--- config.mk ---
export PLATFORM = asap7
export DESIGN_NAME = dmem_access_ctrl_flat
export DESIGN_NICKNAME = d
export VERILOG_FILES = /design/src/rtl/dmem_access_ctrl_if.sv /design/src/rtl/dmem_access_ctrl.sv /design/src/flat_wrapper.sv
export SDC_FILE = /design/constraint.sdc
export NUM_CORES = 1
export LEC_CHECK = 0
export BUFFER_PORTS_ARGS = -buffer_cell BUFx2_ASAP7_75t_R
export CORE_MARGIN = 1
export CORE_UTILIZATION = 30
export CORNER = TC
export DETAILED_ROUTE_END_ITERATION = 7
export SYNTH_ARGS = -nofsm -noshare
export SYNTH_HDL_FRONTEND = slang
export SYNTH_SLANG_ARGS = --single-unit
export TNS_END_PERCENT = 10
--- constraint.sdc ---
# times in ps, capacitances in fF
create_clock -name clk -period 880 [get_ports clk]
set_input_delay 176 -clock clk [delete_from_list [all_inputs] [get_ports clk]]
set_output_delay 176 -clock clk [all_outputs]
set_load 3 [all_outputs]
--- src/rtl/dmem_access_ctrl_if.sv ---
// Bus bundle between the memory-stage requesters, the access controller and
// the single-port data memory. The slave modport is the controller's view.
interface dmem_access_ctrl_if #(
  parameter int DEPTH_WORDS = 1024
);
  localparam int AW = $clog2(DEPTH_WORDS);

  logic          core_req;
  logic          core_we;
  logic [31:0]   core_addr;
  logic [31:0]   core_wdata;
  logic [2:0]    store_sel_M;
  logic [2:0]    load_sel_M;
  logic          core_stall;
  logic [31:0]   core_rdata;
  logic          core_misalign;

  logic          dbg_req;
  logic          dbg_we;
  logic [31:0]   dbg_addr;
  logic [31:0]   dbg_wdata;
  logic          dbg_gnt;
  logic          dbg_rvalid;
  logic [31:0]   dbg_rdata;

  logic          err_valid;
  logic [31:0]   err_addr;
  logic          err_clr;

  logic          mem_we;
  logic [3:0]    mem_be;
  logic [AW-1:0] mem_waddr;
  logic [31:0]   mem_wdata;
  logic [31:0]   mem_rdata;

  modport slave (
    input  core_req, core_we, core_addr, core_wdata, store_sel_M, load_sel_M,
    output core_stall, core_rdata, core_misalign,
    input  dbg_req, dbg_we, dbg_addr, dbg_wdata,
    output dbg_gnt, dbg_rvalid, dbg_rdata,
    output err_valid, err_addr,
    input  err_clr,
    output mem_we, mem_be, mem_waddr, mem_wdata,
    input  mem_rdata
  );

  modport master (
    output core_req, core_we, core_addr, core_wdata, store_sel_M, load_sel_M,
    input  core_stall, core_rdata, core_misalign,
    output dbg_req, dbg_we, dbg_addr, dbg_wdata,
    input  dbg_gnt, dbg_rvalid, dbg_rdata,
    input  err_valid, err_addr,
    output err_clr,
    input  mem_we, mem_be, mem_waddr, mem_wdata,
    output mem_rdata
  );
endinterface

--- src/rtl/dmem_access_ctrl.sv ---
// Data-memory access controller: core/debug arbitration with starvation guard,
// byte-lane store steering, load formatting and misalign capture.
// Optional performance counters are built when DMEM_PERF_EN is defined.
module dmem_access_ctrl #(
  parameter int DEPTH_WORDS  = 1024,
  parameter int STARVE_LIMIT = 4
) (
  input  logic                clk,
  input  logic                rst_n,
  dmem_access_ctrl_if.slave   bus,
  output logic [31:0]         perf_stall_cnt,
  output logic [31:0]         perf_dbg_cnt
);
  localparam int AW = $clog2(DEPTH_WORDS);

  typedef enum logic {ARB_CORE, ARB_DBG} arb_state_t;

  arb_state_t state, state_nxt;
  logic [3:0] starve_cnt, starve_nxt;
  logic       grant_core, grant_dbg;
  logic       core_bad;
  logic       core_stall;
  logic       unused_bits;

  assign unused_bits = ^{bus.core_addr[31:AW+2], bus.dbg_addr[31:AW+2], bus.dbg_addr[1:0]};

  function automatic logic [3:0] st_be(input logic [2:0] sel, input logic [1:0] off);
    case (sel)
      3'b000:  return 4'b0001 << off;
      3'b001:  return off[1] ? 4'b1100 : 4'b0011;
      default: return 4'b1111;
    endcase
  endfunction

  function automatic logic [31:0] st_data(input logic [2:0] sel, input logic [31:0] wdata);
    case (sel)
      3'b000:  return {4{wdata[7:0]}};
      3'b001:  return {2{wdata[15:0]}};
      default: return wdata;
    endcase
  endfunction

  function automatic logic [31:0] ld_format(input logic [2:0] sel, input logic [1:0] off,
                                            input logic [31:0] word);
    logic signed [7:0]  b;
    logic signed [15:0] h;
    b = signed'(word[{off, 3'b000} +: 8]);
    h = signed'(off[1] ? word[31:16] : word[15:0]);
    case (sel)
      3'b000:  return 32'(b);
      3'b001:  return 32'(h);
      3'b100:  return {24'h0, b};
      3'b101:  return {16'h0, h};
      default: return word;
    endcase
  endfunction

  // Illegal store encodings are folded into the misalign path.
  function automatic logic access_bad(input logic we, input logic [2:0] ssel,
                                      input logic [2:0] lsel, input logic [1:0] off);
    if (we) begin
      case (ssel)
        3'b000:  return 1'b0;
        3'b001:  return off[0];
        3'b010:  return |off;
        default: return 1'b1;
      endcase
    end
    case (lsel)
      3'b001, 3'b101: return off[0];
      3'b010:         return |off;
      default:        return 1'b0;
    endcase
  endfunction

  assign core_bad = access_bad(bus.core_we, bus.store_sel_M, bus.load_sel_M, bus.core_addr[1:0]);

  always_ff @(posedge clk or negedge rst_n) begin
    if (!rst_n) begin
      state      <= ARB_CORE;
      starve_cnt <= 4'd0;
    end else begin
      state      <= state_nxt;
      starve_cnt <= starve_nxt;
    end
  end

  always_comb begin
    state_nxt  = state;
    starve_nxt = starve_cnt;
    grant_core = 1'b0;
    grant_dbg  = 1'b0;
    unique case (state)
      ARB_CORE: begin
        grant_core = bus.core_req;
        grant_dbg  = ~bus.core_req & bus.dbg_req;
        if (grant_dbg || !bus.dbg_req) begin
          starve_nxt = 4'd0;
        end else begin
          starve_nxt = starve_cnt + 4'd1;
          if (starve_nxt == 4'(STARVE_LIMIT)) state_nxt = ARB_DBG;
        end
      end
      ARB_DBG: begin
        // A debug requester that has gone away forfeits the owed slot.
        grant_dbg  = bus.dbg_req;
        grant_core = bus.core_req & ~bus.dbg_req;
        starve_nxt = 4'd0;
        state_nxt  = ARB_CORE;
      end
      default: state_nxt = ARB_CORE;
    endcase
    if (!rst_n) begin
      grant_core = 1'b0;
      grant_dbg  = 1'b0;
    end
  end

  assign core_stall     = rst_n & bus.core_req & ~grant_core;
  assign bus.core_stall = core_stall;
  assign bus.dbg_gnt    = grant_dbg;

  always_comb begin
    bus.mem_we        = 1'b0;
    bus.mem_be        = 4'b0000;
    bus.mem_waddr     = '0;
    bus.mem_wdata     = 32'h0;
    bus.core_rdata    = 32'h0;
    bus.core_misalign = 1'b0;
    if (grant_core) begin
      bus.mem_waddr = bus.core_addr[AW+1:2];
      if (core_bad) begin
        bus.core_misalign = 1'b1;
      end else if (bus.core_we) begin
        bus.mem_we    = 1'b1;
        bus.mem_be    = st_be(bus.store_sel_M, bus.core_addr[1:0]);
        bus.mem_wdata = st_data(bus.store_sel_M, bus.core_wdata);
      end else begin
        bus.core_rdata = ld_format(bus.load_sel_M, bus.core_addr[1:0], bus.mem_rdata);
      end
    end else if (grant_dbg) begin
      bus.mem_waddr = bus.dbg_addr[AW+1:2];
      if (bus.dbg_we) begin
        bus.mem_we    = 1'b1;
        bus.mem_be    = 4'b1111;
        bus.mem_wdata = bus.dbg_wdata;
      end
    end
  end

  // Response/error registers; a fresh capture takes precedence over err_clr.
  always_ff @(posedge clk or negedge rst_n) begin
    if (!rst_n) begin
      bus.dbg_rvalid <= 1'b0;
      bus.dbg_rdata  <= 32'h0;
      bus.err_valid  <= 1'b0;
      bus.err_addr   <= 32'h0;
    end else begin
      bus.dbg_rvalid <= grant_dbg & ~bus.dbg_we;
      if (grant_dbg && !bus.dbg_we) bus.dbg_rdata <= bus.mem_rdata;
      if (bus.core_misalign && (!bus.err_valid || bus.err_clr)) begin
        bus.err_valid <= 1'b1;
        bus.err_addr  <= bus.core_addr;
      end else if (bus.err_clr) begin
        bus.err_valid <= 1'b0;
        bus.err_addr  <= 32'h0;
      end
    end
  end

`ifdef DMEM_PERF_EN
  always_ff @(posedge clk or negedge rst_n) begin
    if (!rst_n) begin
      perf_stall_cnt <= 32'h0;
      perf_dbg_cnt   <= 32'h0;
    end else begin
      perf_stall_cnt <= perf_stall_cnt + {31'h0, core_stall};
      perf_dbg_cnt   <= perf_dbg_cnt + {31'h0, grant_dbg};
    end
  end
`else
  assign perf_stall_cnt = 32'h0;
  assign perf_dbg_cnt   = 32'h0;
`endif
endmodule

--- src/flat_wrapper.sv ---
// flat-port wrapper written by rule: the top's interface ports become plain ports
module dmem_access_ctrl_flat 
#(
  parameter int DEPTH_WORDS  = 1024,
  parameter int STARVE_LIMIT = 4
)
  (clk, rst_n, perf_stall_cnt, perf_dbg_cnt, bus_core_req, bus_core_we, bus_core_addr, bus_core_wdata, bus_store_sel_M, bus_load_sel_M, bus_core_stall, bus_core_rdata, bus_core_misalign, bus_dbg_req, bus_dbg_we, bus_dbg_addr, bus_dbg_wdata, bus_dbg_gnt, bus_dbg_rvalid, bus_dbg_rdata, bus_err_valid, bus_err_addr, bus_err_clr, bus_mem_we, bus_mem_be, bus_mem_waddr, bus_mem_wdata, bus_mem_rdata);
  dmem_access_ctrl_if #(.DEPTH_WORDS(DEPTH_WORDS)) bus_i ();
  input  logic clk;
  input  logic rst_n;
  output logic [31:0] perf_stall_cnt;
  output logic [31:0] perf_dbg_cnt;
  input wire logic [$bits(bus_i.core_req)-1:0] bus_core_req;
  input wire logic [$bits(bus_i.core_we)-1:0] bus_core_we;
  input wire logic [$bits(bus_i.core_addr)-1:0] bus_core_addr;
  input wire logic [$bits(bus_i.core_wdata)-1:0] bus_core_wdata;
  input wire logic [$bits(bus_i.store_sel_M)-1:0] bus_store_sel_M;
  input wire logic [$bits(bus_i.load_sel_M)-1:0] bus_load_sel_M;
  output wire logic [$bits(bus_i.core_stall)-1:0] bus_core_stall;
  output wire logic [$bits(bus_i.core_rdata)-1:0] bus_core_rdata;
  output wire logic [$bits(bus_i.core_misalign)-1:0] bus_core_misalign;
  input wire logic [$bits(bus_i.dbg_req)-1:0] bus_dbg_req;
  input wire logic [$bits(bus_i.dbg_we)-1:0] bus_dbg_we;
  input wire logic [$bits(bus_i.dbg_addr)-1:0] bus_dbg_addr;
  input wire logic [$bits(bus_i.dbg_wdata)-1:0] bus_dbg_wdata;
  output wire logic [$bits(bus_i.dbg_gnt)-1:0] bus_dbg_gnt;
  output wire logic [$bits(bus_i.dbg_rvalid)-1:0] bus_dbg_rvalid;
  output wire logic [$bits(bus_i.dbg_rdata)-1:0] bus_dbg_rdata;
  output wire logic [$bits(bus_i.err_valid)-1:0] bus_err_valid;
  output wire logic [$bits(bus_i.err_addr)-1:0] bus_err_addr;
  input wire logic [$bits(bus_i.err_clr)-1:0] bus_err_clr;
  output wire logic [$bits(bus_i.mem_we)-1:0] bus_mem_we;
  output wire logic [$bits(bus_i.mem_be)-1:0] bus_mem_be;
  output wire logic [$bits(bus_i.mem_waddr)-1:0] bus_mem_waddr;
  output wire logic [$bits(bus_i.mem_wdata)-1:0] bus_mem_wdata;
  input wire logic [$bits(bus_i.mem_rdata)-1:0] bus_mem_rdata;
  assign bus_i.core_req = bus_core_req;
  assign bus_i.core_we = bus_core_we;
  assign bus_i.core_addr = bus_core_addr;
  assign bus_i.core_wdata = bus_core_wdata;
  assign bus_i.store_sel_M = bus_store_sel_M;
  assign bus_i.load_sel_M = bus_load_sel_M;
  assign bus_core_stall = bus_i.core_stall;
  assign bus_core_rdata = bus_i.core_rdata;
  assign bus_core_misalign = bus_i.core_misalign;
  assign bus_i.dbg_req = bus_dbg_req;
  assign bus_i.dbg_we = bus_dbg_we;
  assign bus_i.dbg_addr = bus_dbg_addr;
  assign bus_i.dbg_wdata = bus_dbg_wdata;
  assign bus_dbg_gnt = bus_i.dbg_gnt;
  assign bus_dbg_rvalid = bus_i.dbg_rvalid;
  assign bus_dbg_rdata = bus_i.dbg_rdata;
  assign bus_err_valid = bus_i.err_valid;
  assign bus_err_addr = bus_i.err_addr;
  assign bus_i.err_clr = bus_err_clr;
  assign bus_mem_we = bus_i.mem_we;
  assign bus_mem_be = bus_i.mem_be;
  assign bus_mem_waddr = bus_i.mem_waddr;
  assign bus_mem_wdata = bus_i.mem_wdata;
  assign bus_i.mem_rdata = bus_mem_rdata;
  dmem_access_ctrl #(.DEPTH_WORDS(DEPTH_WORDS), .STARVE_LIMIT(STARVE_LIMIT)) u_core (.clk(clk), .rst_n(rst_n), .bus(bus_i), .perf_stall_cnt(perf_stall_cnt), .perf_dbg_cnt(perf_dbg_cnt));
endmodule
==> qor.yml <==
async_flop_share: 1.00
fp.coreArea_um2: 265
worst_pin_slew_ps: 255
synth_area_um2: 80.9
numCtsBuffers: 9
worst_setup_path_end_kind: "output port"
worstHoldPathCells: 1
seq_power_share: 0.327
crit_required_ps: 704
rsz0062_at_grt: "no"
skew_ps: 3.88
die_w_um: 18.4
grt_pass1_vias: 7178
synthCells: 707
m4WireLength_um: 408
critPathKind: "primary input to output port"
routed_wl_um: 2720
clk_latency_ps: 64
syn2layout_area_growth_pct: 29.7
wl_per_cell_um: 2.35
grtUsageTotal: 0.0931
pin_count: 385
dpl.hpwl_um: 2060
die-area_um2: 340
tns_ps: 0
start_util: 0.305
wl_m3_um: 1100
drv_cap: 0
min_to: "u_core.state"
finalNetCount: 1206
grt_first_pass_wirelength_um: 4030
clock-sinks: 71
via_per_inst: 6.78
critPathArrivalTime_ps: 499
grt_overflow: 0
syn-mean-instance-area_um2: 0.114
comb_power_share: 0.408
routed.top_layer: "M5"
ff2ff_path_depth: 5
drc: 0
timing.rr.start: "u_core.state"
gp_congestion: 0.570
hold_class: "register to register"
rrSetupSlack_ps: 447
first_pass_iters: 4
period_needed_ps: 675
post_route_cells_drive_above_1_share: 0.427
dr.first_iter.drc_count: 172
worst_hold_slack_ps: 65.6
cts-root-buf: "BUFx4"
htree_levels: 3
post-synth-top-area-cell: "DFFASRHQNx1"
crit_path_start_kind: "primary input"
leakage_nw: 81.7
min_from: "u_core.starve_cnt[3]"
synth.distinct_cells: 29
maxSlewViolCount: 0
n_antenna_cell: 0
fill_cells: 1449
crit_fanout: 37
cts_tree: "done"
num_rows: 60
synth_top_area_frac: 0.332
power_density_nw_per_um2: 2530
r2r-end: "u_core.bus.dbg_rdata[20]"
cts.clk_slew.worst_paths_ps: 23
synth_seq_cells: 71
pwr-share-clk: 0.265
final_antenna_net_count: 0
clockBufferDepth: 2
fin_crit_sh: 0.767
route.vias.total: 7857
synth_common_cells: "BUFx2, INVx1, AO21x1"
die_h_um: 18.4
cts_setup_buffers: 0
synth_most_common_cell: "BUFx2"
p_int_mw: 0.164
synthTopCellsByArea: "DFFASRHQNx1, AO21x1, BUFx2"
relSlewSlack: 0.203
max_freq_ghz: 1.48
hold_buffers: 0
ys_dominant_reg_cell: "DFFASRHQNx1"
yosysWarnings: 1
cts_resized: 0
io_buffers: 298
finalSetupViolCount: 0
switching_share: 0.384
drt-m2-wl_um: 1030
hold_viol: 0
ys_seq_area_frac: 0.332
grt_max_degree: 73
vdd_drop_max_v: 0.000916
p_switching_mw: 0.102
status: "complete, no violations"
## power by group through the flow
stage | registers (mW) | logic [mW] | clock network (mW)
global placement | 0.0888 | 0.109 | 0
CTS | 0.0870 | 0.109 | 0.0724
finish | 0.0869 | 0.109 | 0.0705
detailed placement | 0.0890 | 0.109 | 0
floorplan | 0.0885 | 0.0760 | 0
global route | 0.0874 | 0.114 | 0.0758
## flip-flops by register name (all words and copies together), names as in the netlist
name	count
u_core.state	1
u_core.bus.dbg_rdata	32
u_core.bus.dbg_rvalid	1
u_core.bus.err_addr	32
u_core.bus.err_valid	1
u_core.starve_cnt	4
## logic make-up (layout without fill, tap and decap cells)
kind of cell	Yosys count	after routing	share of synthesized area
DFF	71	71	0.332
buffers and inverters	218	416	0.166
other	2	135	0.00108
and+or+nand+nor	197	197	0.215
xor gates and xnor gates	2	2	0.00396
AOI/OAI and AO/OA	217	217	0.282
## per-layer routing
| metal | vias up | track usage |
|---|---|---|
| M7 | - | 0 |
| M1 | 2852 | - |
| M3 | 673 | 0.153 |
| M4 | 197 | 0.0557 |
| M6 | 0 | 0 |
| M2 | 4135 | 0.218 |
| M5 | 0 | 0.0386 |
## critical path, cell delays in order
cell	delay (ps)
BUFx2	43
OR3x1	47
NAND2x1	16
AND4x1	117
AO32x1	58
BUFx2	26
## layout make-up
| type | count | area (µm²) | share of cell area |
|---|---|---|---|
| Tap cell | 120 | 3.50 | 0.0333 |
| Sequential cell | 71 | 26.9 | 0.256 |
| Clock inverter | 1 | 0.0875 | 0.000833 |
| Clock buffer | 15 | 1.75 | 0.0167 |
| Multi-Input combinational cell | 416 | 40.5 | 0.386 |
| Tie cell | 135 | 5.90 | 0.0562 |
| Timing Repair Buffer | 302 | 22.1 | 0.210 |
| Inverter | 98 | 4.29 | 0.0408 |
## worst max-delay path by stage
stage,start,to,cells after the start
detailed placement,bus_store_sel_M[0],bus_mem_wdata[9],6
CTS,bus_store_sel_M[0],bus_mem_wdata[9],6
floorplan,bus_core_addr[1],bus_core_rdata[21],8
global placement,bus_store_sel_M[0],bus_mem_wdata[9],6
global route,bus_store_sel_M[0],bus_mem_wdata[9],6
finish,bus_store_sel_M[0],bus_mem_wdata[20],6
## through the flow
step	power (mW)	area, µm²	util	setup slack, ps	std cells
finish	0.266	105	0.396	205	1158
global route	0.277	105	0.396	193	1158
CTS	0.268	105	0.396	210	1158
detailed placement	0.198	103	0.389	209	1142
global placement	0.198	103	0.389	205	1142
floorplan	0.165	86.8	-	326	840
## layout by cell type, fill, tap and decap left out, types with 10 or more instances in the layout
cell         instances
AND2x2              39
AND3x1              65
AO21x1              93
AO22x1              10
AO32x1              40
BUFx2              301
DFFASRHQNx1         71
INVx1               98
NAND2x1             12
NOR2x1              45
OA211x2             21
OA21x2              34
OR2x2               17
OR3x1               14
TIEHIx1             71
TIELOx1             64
Power figures use the tool's default switching activity.
